==> src/rtl/id_freelist.sv <==
// id_freelist: lowest-first tag allocator with a free mask, one-hot release and double-free detection
//
// Ports:
//   clk, rst        clock; asynchronous active-high reset (all tags free)
//   alloc_val       at least one tag is allocatable this cycle
//   alloc_id        lowest free tag (0 when none)
//   alloc_en        consumer takes alloc_id this cycle (ignored when alloc_val=0)
//   free_en/free_id return tag free_id
//   num_free        popcount of the free mask register
//   err_double_free registered pulse after a free of an already-free or out-of-range tag
// Build option ID_FREELIST_BYPASS_EN: with an empty mask, a tag being freed is offered
// to alloc in the same cycle.
module id_freelist #(
  parameter int p_num_ids = 8,
  parameter int p_id_bits = $clog2(p_num_ids)
) (
  input  logic                           clk,
  input  logic                           rst,
  output logic                           alloc_val,
  output logic [p_id_bits-1:0]           alloc_id,
  input  logic                           alloc_en,
  input  logic                           free_en,
  input  logic [p_id_bits-1:0]           free_id,
  output logic [$clog2(p_num_ids+1)-1:0] num_free,
  output logic                           err_double_free
);
  localparam int p_cnt_bits = $clog2(p_num_ids + 1);
  logic [p_num_ids-1:0] free_mask, free_oh, alloc_oh;
  logic [p_id_bits-1:0] enc_id;
  logic                 mask_any, in_range, free_hit, free_ok, alloc_fire;
  always_comb begin
    enc_id = '0;
    for (int i = p_num_ids - 1; i >= 0; i--)
      if (free_mask[i]) enc_id = p_id_bits'(i);
  end
  assign mask_any = |free_mask;
  assign in_range = {{(32 - p_id_bits){1'b0}}, free_id} < p_num_ids;
  assign free_oh  = in_range ? (p_num_ids'(1) << free_id) : '0;
  // a set bit already in the mask means the tag is free: releasing it again is an error,
  // even when the same tag is being allocated this cycle
  assign free_hit = |(free_oh & free_mask);
  assign free_ok  = free_en && in_range && !free_hit;
`ifdef ID_FREELIST_BYPASS_EN
  assign alloc_val = mask_any ? 1'b1 : (free_en && in_range);
  assign alloc_id  = mask_any ? enc_id : free_id;
`else
  assign alloc_val = mask_any;
  assign alloc_id  = enc_id;
`endif
  assign alloc_fire = alloc_en && alloc_val;
  assign alloc_oh   = alloc_fire ? (p_num_ids'(1) << alloc_id) : '0;
  // set before clear so a bypassed tag (freed and taken together) leaves its bit clear
  always_ff @(posedge clk or posedge rst)
    if (rst) begin
      free_mask       <= '1;
      num_free        <= p_cnt_bits'(p_num_ids);
      err_double_free <= 1'b0;
    end else begin
      free_mask       <= (free_mask | (free_ok ? free_oh : '0)) & ~alloc_oh;
      num_free        <= num_free + p_cnt_bits'(free_ok) - p_cnt_bits'(alloc_fire);
      err_double_free <= free_en && !free_ok;
    end
endmodule

==> config.mk <==
export PLATFORM = ihp-sg13g2
export DESIGN_NAME = id_freelist
export DESIGN_NICKNAME = d
export VERILOG_FILES = /design/src/rtl/id_freelist.sv
export SDC_FILE = /design/constraint.sdc
export NUM_CORES = 1
export LEC_CHECK = 0
export ABC_CLOCK_PERIOD_IN_PS = 1400
export BUFFER_PORTS_ARGS = -buffer_cell sg13g2_buf_4
export CAP_MARGIN = 10
export CORE_AREA = 30 30 93 96
export DETAILED_ROUTE_END_ITERATION = 8
export DIE_AREA = 0 0 123 126
export PLACE_DENSITY_LB_ADDON = 0.15
export SLEW_MARGIN = 40
export SYNTH_ARGS = -nofsm -noshare
export SYNTH_HDL_FRONTEND = slang
export SYNTH_SLANG_ARGS = --single-unit
export TNS_END_PERCENT = 30
==> constraint.sdc <==
create_clock -name clk -period 1.4 [get_ports clk]
set_clock_uncertainty 0.05 [all_clocks]
set_input_delay 0.07 -clock clk [delete_from_list [all_inputs] [get_ports clk]]
set_output_delay 0.07 -clock clk [all_outputs]
set_load 0.01 [all_outputs]
==> results.sh, run 1 <==
export IMPL_required_ns=1.41
export IMPL_p_int_mw=1.00
export IMPL_core_um2=4010
export IMPL_die_area_um2=15500
export IMPL_ys_seq_area_share_pct=45.7
export IMPL_switching_power_uw=418
export IMPL_netlist_area_um2=1390
export IMPL_p_comb_share_pct=37.4
export IMPL_track_usage_pct=2.54
export IMPL_layoutNonFillerInstCount=110
export IMPL_yosysWarnings=1
export IMPL_finalHoldViolCount=0
export IMPL_portBuffers=15
export IMPL_post_route_period_util_pct=89.1
export IMPL_layout_drive_gt1_share_pct=20.9
export IMPL_whs_endpoint="free_mask[0]"
export IMPL_place_congestion=0.494
export IMPL_htree_num_levels=1
export IMPL_drc=0
export IMPL_post_drt_wl_per_cell_um=26.4
export IMPL_drt_iter0_drc=24
export IMPL_crit_type="flip-flop to flip-flop"
export IMPL_ys_ff_latch=13
export IMPL_max_slew_margin_pct=91.8
export IMPL_setup_viol=0
export IMPL_num_antenna_cells=0
export IMPL_n_fill_cell=260
export IMPL_fin_area_um2=1680
export IMPL_place_area_um2=1620
export IMPL_place_inst=103
export IMPL_cts_sinks=13
export IMPL_fanout_violations=0
export IMPL_r2r_setup_slack_ns=0.15
export IMPL_row_count=17
export IMPL_die_x_um=123
export IMPL_syn_inst=85
export IMPL_grt_pass1_wl_um=4330
export IMPL_endpoint_kind="flip-flop"
export IMPL_fin_util_pct=41.9
export IMPL_setup_tns_final_ns=0
export IMPL_rsz0062_at_grt="false"
export IMPL_cellLeakagePower_nw=154
export IMPL_nWellTaps=0
export IMPL_hold_path_class="input pin to flip-flop"
export IMPL_worst_pin_slew_ns=0.205
export IMPL_slew_viol_final=0
export IMPL_start_util_pct=34.8
export IMPL_r2r_end="num_free[3]"
export IMPL_fin_crit_ns=1.25
export IMPL_p_total_mw=1.42
export IMPL_syn_area_per_cell_um2=16.4
export IMPL_numCtsBuffers=3
export IMPL_area_delta_synth_final_pct=20.7
export IMPL_cts_tree="built"
export IMPL_clkTransAtPathRegs_ns=0.09
export IMPL_fmax_mhz=802
export IMPL_routed_wl_um=2900
export IMPL_min_delay_path_depth=3
export IMPL_power_share_clock_pct=9.0
export IMPL_grt_max_degree=9
export IMPL_cp_data_arrival_time_ns=1.26
export IMPL_cts_resized=0
export IMPL_pwr_share_seq_pct=53.6
export IMPL_crit_fanout=7
export IMPL_p_sw_share_pct=29.4
export IMPL_hp_start="alloc_en"
export IMPL_dp_hpwl_um=2350
export IMPL_cts_buffer_depth=2
export IMPL_yosysUniqueCellTypes=23
export IMPL_r2r_start="free_mask[0]"
export IMPL_root_buffer="buf_2"
export IMPL_powerDensity_nw_per_um2=844
export IMPL_ant_nets=0
export IMPL_io_pins=16
export IMPL_nets=118
export IMPL_seq_area_um2=637
export IMPL_first_global_vias=675
export IMPL_antenna_found_initial=0
export IMPL_start_kind="flip-flop"
export IMPL_reg2regPathDepth=6
export IMPL_clk_latency_ns=0.18
export IMPL_peakVddDrop_mv=6.23
export IMPL_grt_overflow_total=0
export IMPL_max_cap_violations=0
export IMPL_vias=692
export IMPL_multi_input_area_um2=684
export IMPL_fp_dieH_um=126
export IMPL_synth_nets=92
export IMPL_post_drt_via_cell_ratio=6.29
export IMPL_first_pass_iters=4
export IMPL_outcome="completed"
cell families after synthesis:
group                  Yosys count  share of synthesized area [%]
AND/OR/NAND/NOR                 31                           20.4
flip-flops                      13                           45.7
multiplexers                     6                           9.38
XOR/XNOR                         5                           5.21
AO/OA/AOI/OAI                   20                           14.0
buffers and inverters           10                           5.21
layer usage:
layer / wire length [µm] / track usage, %
Metal2: 1510 / 6.27
Metal3: 1290 / 4.16
Metal4: 98 / 0
Metal5: 0 / 0
sequential cells by signal, summed over array words and instances, names as in the netlist:
name / flops
free_mask: 8
num_free: 4
err_double_free: 1
power groups by stage:
stage,sequential [mW],combinational [mW],clock [mW]
final,0.761,0.531,0.128
after global routing,0.774,0.589,0.146
after CTS,0.762,0.541,0.132
after detailed placement,0.773,0.537,0
after global placement,0.772,0.537,0
after floorplan,0.757,0.302,0
how the worst max path moves through the flow:
stage,from,end,cells after the start
6_report,free_mask[0],num_free[3],6
3_5_place_dp,free_mask[3],num_free[3],5
5_1_grt,free_mask[0],num_free[3],6
4_1_cts,free_mask[3],num_free[3],5
2_1_floorplan,free_mask[0],num_free[3],5
3_3_place_gp,free_mask[0],num_free[3],5
placed cells by master, fill, tap and decap left out, types with 5 or more instances in the layout:
| cell type | instances |
|---|---|
| nor2b_1 | 5 |
| nand2_1 | 8 |
| o21ai_1 | 11 |
| dfrbpq_1 | 13 |
| inv_1 | 10 |
| buf_4 | 15 |
| xnor2_1 | 5 |
| buf_1 | 5 |
| a22oi_1 | 6 |
stage by stage:
stage	hold slack (ns)	worst slack (ns)
finish	0.0185	0.153
global route	0.0215	0.0752
CTS	0.0153	0.0918
detailed placement	0.191	0.124
global placement	0.187	0.177
floorplan	0.110	0.242
layout make-up:
cell class | instances | share of cell area (%)
Clock inverter | 1 | 0.324
Timing Repair Buffer | 22 | 16.6
Multi-Input combinational cell | 62 | 40.7
Sequential cell | 13 | 37.9
Clock buffer | 3 | 1.62
Inverter | 9 | 2.91
worst max-delay path, cell delays in order, from the launching register on:
cell and delay (ns):
dfrbpq_1 0.28, nand4_1 0.18, o21ai_1 0.13, buf_2 0.12, nand4_1 0.13, mux2_1 0.15, xnor2_1 0.09
cells in the mapped netlist, drive strengths merged:
cell type	instances	area, µm²
inv	9	49.0
or4	1	16.3
or2	1	10.9
mux4	1	38.1
nor4	1	10.9
buf	1	23.6
nor3	3	27.2
nand4	4	43.5
xnor2	5	72.6
nor2	3	21.8
nand2	9	68.9
and3	1	12.7
nand3	1	9.07
nor2b	5	45.4
a21o	1	12.7
mux2	5	92.5
and2	2	18.1
o21ai	11	99.8
a21oi	2	18.1
dfrbpq	13	637
a22oi	6	65.1
repair_timing:
action,CTS,global route
endpoints found under the setup margin,0,1
hold buffers,1,0
setup buffers,0,2
hold endpoints to repair,1,0
No activity file was read; power rests on OpenSTA's default activity.
==> run 2, diff against run 1 <==
--- a/config.mk
+++ b/config.mk
@@ -5,12 +5,13 @@
 export SDC_FILE = /design/constraint.sdc
 export NUM_CORES = 1
 export LEC_CHECK = 0
+export ABC_AREA = 1
 export ABC_CLOCK_PERIOD_IN_PS = 1400
 export BUFFER_PORTS_ARGS = -buffer_cell sg13g2_buf_4
 export CAP_MARGIN = 10
-export CORE_AREA = 30 30 93 96
+export CORE_MARGIN = 30
+export CORE_UTILIZATION = 38
 export DETAILED_ROUTE_END_ITERATION = 8
-export DIE_AREA = 0 0 123 126
 export PLACE_DENSITY_LB_ADDON = 0.15
 export SLEW_MARGIN = 40
 export SYNTH_ARGS = -nofsm -noshare
==> run 2 against run 1 <==
Synthesized cell count rose by 52%. Global-route usage rose by 0.32 points. Worst hold slack improved by 0.026 ns. Count of clock-buffer cells in the layout did not move. Clock power fell by 5%. Fmax fell by 4.8%. Die area rose by 3.1%. Flip-flop and latch count did not move. Register-to-register slack got worse by 0.06 ns. Synthesized area rose by 20%. Largest cell class unchanged.
==> results.sh, run 2 <==
export IMPL_netlist_area_um2=1680
export IMPL_first_pass_iters=4
export IMPL_numCtsBuffers=3
export IMPL_final_cell_mix="24 x inv_1, 24 x nand2_1, 15 x buf_4, 12 x dfrbpq_1, 11 x nand3_1"
export IMPL_synth_top_area_share_pct=38.0
export IMPL_metal2_usage_pct=6.94
export IMPL_area_delta_synth_final_pct=15.4
export IMPL_yosysMostFrequentCell="nand2_1"
export IMPL_layout_drive_gt1_share_pct=25.0
export IMPL_post_drt_wl_per_cell_um=20.5
export IMPL_core_um2=4230
export IMPL_htree_num_levels=1
export IMPL_fp_dieH_um=126
export IMPL_synth_top_flop_cell="dfrbpq_1"
export IMPL_start_kind="flip-flop"
export IMPL_synth_top_area_cell="dfrbpq_1"
export IMPL_start_util_pct=39.7
export IMPL_nWellTaps=0
export IMPL_cts_sinks=13
export IMPL_max_slew_margin_pct=91.0
export IMPL_cellLeakagePower_nw=150
export IMPL_root_buffer="buf_2"
export IMPL_reg_top3="free_mask x8, num_free x4, err_double_free x1"
export IMPL_n_fill_cell=272
export IMPL_cp_data_arrival_time_ns=1.31
export IMPL_endpoint_kind="flip-flop"
export IMPL_yosysWarnings=1
export IMPL_hold_worst_slack_ns=0.0448
export IMPL_outcome="completed"
export IMPL_routed_wl_um=3120
export IMPL_syn_inst=129
export IMPL_top_register="free_mask"
export IMPL_syn_area_per_cell_um2=13.0
export IMPL_largest_reg_flops=8
export IMPL_synth_top_cells_by_count="24 x nand2_1, 23 x inv_1, 13 x dfrbpq_1"
export IMPL_ys_ff_latch=13
export IMPL_synthTopCellsByArea="dfrbpq_1 38%, nand2_1 10%, inv_1 7.5%"
export IMPL_post_drt_via_cell_ratio=5.49
export IMPL_nets=160
export IMPL_clkTransAtPathRegs_ns=0.08
export IMPL_metal4_usage_pct=0
export IMPL_post_route_period_util_pct=93.6
export IMPL_setup_viol=0
export IMPL_preCtsSetupSlack_ns=0.124
export IMPL_dp_hpwl_um=2650
export IMPL_row_count=17
export IMPL_peakVddDrop_mv=7.02
export IMPL_track_usage_pct=2.86
export IMPL_worst_slack_ns=0.0896
export IMPL_crit_slowest_cell="dfrbpq_1"
export IMPL_powerDensity_nw_per_um2=875
export IMPL_grt_pass1_wl_um=5090
export IMPL_fanout_violations=0
export IMPL_first_global_vias=882
export IMPL_num_antenna_cells=0
export IMPL_layoutNonFillerInstCount=152
export IMPL_max_cap_violations=0
export IMPL_place_inst=146
export IMPL_fin_crit_ns=1.31
export IMPL_fmax_mhz=763
export IMPL_cts_tree="built"
export IMPL_vias=835
export IMPL_finalHoldViolCount=0
export IMPL_busiest_layer="Metal2"
export IMPL_clk_latency_ns=0.18
export IMPL_grt_overflow_total=0
export IMPL_grt_max_degree=9
export IMPL_die_x_um=126
export IMPL_ys_seq_area_share_pct=38.0
export IMPL_place_congestion=0.498
export IMPL_io_pins=16
export IMPL_drt_iter0_drc=38
export IMPL_cpPeakStageDelay_ns=0.22
export IMPL_required_ns=1.40
export IMPL_drc=0
export IMPL_worst_pin_slew_ns=0.226
export IMPL_antenna_found_initial=0
export IMPL_use_metal3_pct=4.73
export IMPL_slew_viol_final=0
export IMPL_crit_fanout=3
export IMPL_place_area_um2=1870
export IMPL_die_area_um2=16000
export IMPL_fin_area_um2=1930
export IMPL_crit_type="flip-flop to flip-flop"
export IMPL_portBuffers=15
export IMPL_yosysUniqueCellTypes=24
export IMPL_cpMostUsedCell="nand2_1"
export IMPL_crit_chain="nand2_1 -> nand2b_2 -> inv_1 -> nand2_1 -> nand2_1 -> nand3_1 -> a21oi_2 -> buf_1 -> nand2_1 -> nand2_1 -> xnor2_1"
export IMPL_setup_tns_final_ns=0
export IMPL_ant_nets=0
export IMPL_cts_buffer_depth=2
export IMPL_synth_nets=136
export IMPL_hold_path_class="input pin to flip-flop"
[run 2: cell types whose count changed after synthesis, moves of 4 or more]
cell	change
a22oi_1	-5
nand2_2	+8
nor2_2	+4
inv_1	+14
nor2b_1	-4
mux2_1	-4
nand2_1	+16
nand3_1	+10
nand2b_1	+5
xnor2_1	-4
[run 2: kinds of logic (layout without fill, tap and decap cells)]
group / Yosys count / count (layout) / synth area share [%]
compound gates: 20 / 20 / 12.1
xor+xnor: 4 / 4 / 3.46
buf+inv: 26 / 49 / 11.7
flops: 13 / 13 / 38.0
simple gates: 66 / 66 / 34.7
[run 2: layout make-up]
cell class,instances,area (µm²),share of cell area [%]
inverter,25,151,7.79
sequential,13,639,33.0
timing repair buffer,20,263,13.6
clock inverter,1,5.44,0.281
clock buffer,3,27.2,1.41
multi-input combinational,90,849,43.9
[run 2: per-layer routing]
| metal | routed length (µm) | vias to the layer above |
|---|---|---|
| Metal5 | 0 | - |
| Metal3 | 1400 | 17 |
| Metal2 | 1640 | 360 |
| Metal4 | 84 | 0 |
| Metal1 | - | 458 |
[run 2: final timing paths]
check                              from      endpoint  slack (ns)  cells after the start
setup reg to reg           free_mask[1]   num_free[2]        0.09                     11
hold / removal                 alloc_en  free_mask[0]        0.04                      3
setup / recovery           free_mask[1]   num_free[2]        0.09                     11
min in group asynchronous           rst   num_free[1]        0.15                      2
max in group asynchronous           rst  free_mask[4]        0.84                      3
hold reg to reg            free_mask[6]  free_mask[6]        0.29                      2
[run 2: repair_timing]
item,in CTS,in global routing
hold endpoints to repair,1,0
resized for setup,0,2
setup endpoints to repair,0,1
hold buffers,1,0
setup buffers,0,1
[run 2: worst max-delay path: cells and delay by family (launching register included)]
kind,cells,cell delay [ns]
buffers and inverters,2,0.14
XOR/XNOR,1,0.08
AO/OA/AOI/OAI,1,0.10
flip-flops,1,0.22
AND/OR/NAND/NOR,7,0.59
[run 2: metrics by stage]
stage	util, %	power, mW
after global placement	44.3	1.57
after global routing	45.8	1.82
after floorplan	-	1.28
final	45.8	1.69
after CTS	45.4	1.70
after detailed placement	44.3	1.57
[run 2: power by group]
part           total, mW  switching (mW)  internal (mW)
Sequential         0.802          0.0782          0.724
Combinational      0.768           0.416          0.352
Clock              0.121          0.0755         0.0453
==> run 3, diff against run 2 <==
--- a/config.mk
+++ b/config.mk
@@ -6,7 +6,7 @@
 export NUM_CORES = 1
 export LEC_CHECK = 0
 export ABC_AREA = 1
-export ABC_CLOCK_PERIOD_IN_PS = 1400
+export ABC_CLOCK_PERIOD_IN_PS = 1510
 export BUFFER_PORTS_ARGS = -buffer_cell sg13g2_buf_4
 export CAP_MARGIN = 10
 export CORE_MARGIN = 30
==> constraint.sdc (replaced) <==
create_clock -name clk -period 1.51 [get_ports clk]
set_clock_uncertainty 0.05 [all_clocks]
set_input_delay 0.0755 -clock clk [delete_from_list [all_inputs] [get_ports clk]]
set_output_delay 0.0755 -clock clk [all_outputs]
set_load 0.01 [all_outputs]
==> run 3 against run 2 <==
Worst hold slack got worse by 0.0011 ns. Sequential share of layout area rose by 0.16 points. Final area fell by 0.75%. Critical path depth did not move. Die area did not move. Clock power fell by 5%. Sequential power fell by 6.9%. Power fell by 8.5%.
==> results.sh, run 3 (synthesized netlist as in run 2, its figures left out) <==
export IMPL_place_congestion=0.495
export IMPL_endpoint_kind="flip-flop"
export IMPL_drc=0
export IMPL_nets=159
export IMPL_max_cap_violations=0
export IMPL_worst_pin_slew_ns=0.227
export IMPL_required_ns=1.52
export IMPL_grt_overflow_total=0
export IMPL_top_register="free_mask"
export IMPL_cpMostUsedCell="nand2_1"
export IMPL_root_buffer="buf_2"
export IMPL_powerDensity_nw_per_um2=806
export IMPL_cpPeakStageDelay_ns=0.23
export IMPL_cts_resized=0
export IMPL_fp_dieH_um=126
export IMPL_r2r_start="free_mask[1]"
export IMPL_busiest_layer="Metal2"
export IMPL_finalHoldViolCount=0
export IMPL_layout_drive_gt1_share_pct=23.8
export IMPL_nWellTaps=0
export IMPL_clkTransAtPathRegs_ns=0.08
export IMPL_start_util_pct=39.7
export IMPL_dr_wl_metal4_um=48
export IMPL_die_x_um=126
export IMPL_largest_reg_flops=8
export IMPL_critical_path_buf_inv_count=1
export IMPL_num_antenna_cells=0
export IMPL_routed_wl_um=3140
export IMPL_first_pass_iters=4
export IMPL_preCtsSetupSlack_ns=0.232
export IMPL_use_metal3_pct=4.85
export IMPL_cp_depth=11
export IMPL_rsz0062_at_grt="false"
export IMPL_post_drt_via_cell_ratio=5.50
export IMPL_path_delay_family="simple AND/OR/NAND/NOR gates"
export IMPL_cts_sinks=13
export IMPL_grt_max_degree=9
export IMPL_fanout_violations=0
export IMPL_io_pins=16
export IMPL_core_um2=4230
export IMPL_area_delta_synth_final_pct=14.5
export IMPL_htree_num_levels=1
export IMPL_cp_data_arrival_time_ns=1.31
export IMPL_clk_latency_ns=0.18
export IMPL_die_area_um2=16000
export IMPL_numCtsBuffers=3
export IMPL_setup_tns_final_ns=0
export IMPL_wl_metal2_um=1600
export IMPL_r2r_end="num_free[3]"
export IMPL_fmax_mhz=768
export IMPL_metal4_usage_pct=0
export IMPL_antenna_found_initial=0
export IMPL_post_route_period_util_pct=86.3
export IMPL_post_drt_wl_per_cell_um=20.8
export IMPL_drt_iter0_drc=34
export IMPL_row_count=17
export IMPL_portBuffers=15
export IMPL_grt_pass1_wl_um=5020
export IMPL_crit_type="flip-flop to flip-flop"
export IMPL_dp_hpwl_um=2690
export IMPL_whs_endpoint="free_mask[0]"
export IMPL_outcome="completed"
export IMPL_r2r_setup_slack_ns=0.21
export IMPL_slew_viol_final=0
export IMPL_cts_tree="built"
export IMPL_hold_path_class="input pin to flip-flop"
export IMPL_min_delay_path_depth=3
export IMPL_final_cell_mix="24 x inv_1, 24 x nand2_1, 15 x buf_4, 13 x dfrbpq_1, 11 x nand3_1"
export IMPL_reg2regPathDepth=11
export IMPL_p_total_mw=1.55
export IMPL_first_global_vias=889
export IMPL_n_fill_cell=277
export IMPL_max_slew_margin_pct=91.0
export IMPL_start_kind="flip-flop"
export IMPL_reg_top3="free_mask x8, num_free x4, err_double_free x1"
export IMPL_fin_crit_ns=1.30
export IMPL_cts_buffer_depth=2
export IMPL_crit_slowest_cell="dfrbpq_1"
export IMPL_cellLeakagePower_nw=151
export IMPL_hp_start="alloc_en"
export IMPL_track_usage_pct=2.79
export IMPL_ant_nets=0
export IMPL_vias=831
export IMPL_metal2_usage_pct=6.48
export IMPL_worst_slack_ns=0.207
export IMPL_crit_fanout=4
export IMPL_setup_viol=0
export IMPL_peakVddDrop_mv=6.82
export IMPL_crit_chain="nand2_1 -> nand2b_1 -> inv_1 -> nand2_1 -> nand2_1 -> nand3_1 -> a21oi_2 -> nand3_1 -> nand2_1 -> nand2_1 -> nand2_1"
export IMPL_route_metal3_wl_um=1500
run 3: cell count changes in the layout (fill, tap and decap cells not counted), sizes merged:
cell,delta
buf,-1
run 3: worst max path at each step:
stage,start,endpoint
after floorplan,free_mask[3],num_free[3]
after global placement,free_mask[3],num_free[3]
after detailed placement,free_mask[1],num_free[3]
after CTS,free_mask[1],num_free[3]
after global routing,free_mask[1],num_free[3]
final,free_mask[1],num_free[3]
run 3: per-stage QoR:
step	cell area, µm²	instances	hold WS (ns)	utilization [%]
2_1_floorplan	1680	129	0.122	-
3_3_place_gp	1870	146	0.225	44.3
3_5_place_dp	1870	146	0.202	44.3
4_1_cts	1920	151	0.0374	45.4
5_1_grt	1920	151	0.0515	45.4
6_report	1920	151	0.0437	45.4
run 3: power breakdown:
group          switching [mW]  internal (mW)
logic                   0.366          0.319
registers              0.0778          0.669
clock network          0.0732         0.0421
total                   0.517           1.03
run 3: cell type report:
cell class / instances / area (µm²) / area share, %
clock buffer: 3 / 27.2 / 1.42
multi-input combinational: 90 / 844 / 44.0
sequential: 13 / 637 / 33.2
inverter: 25 / 151 / 7.84
clock inverter: 1 / 5.44 / 0.284
timing repair buffer: 19 / 256 / 13.3
run 3: worst reg2reg max path: cells and delay by family, from the launching register on:
kind	cells	stage delay (ns)
flops	1	0.23
buf+inv	1	0.04
simple gates	9	0.75
compound gates	1	0.13
run 3: routing by layer:
metal	part of all wire, %	vias up
Metal1	-	459
Metal2	51	360
Metal3	48	12
Metal4	1.5	0
Metal5	0	-
run 3: repair_timing:
item | CTS | global route
hold buffers | 1 | 0
setup buffers | 0 | 0
hold endpoints to repair | 1 | 0
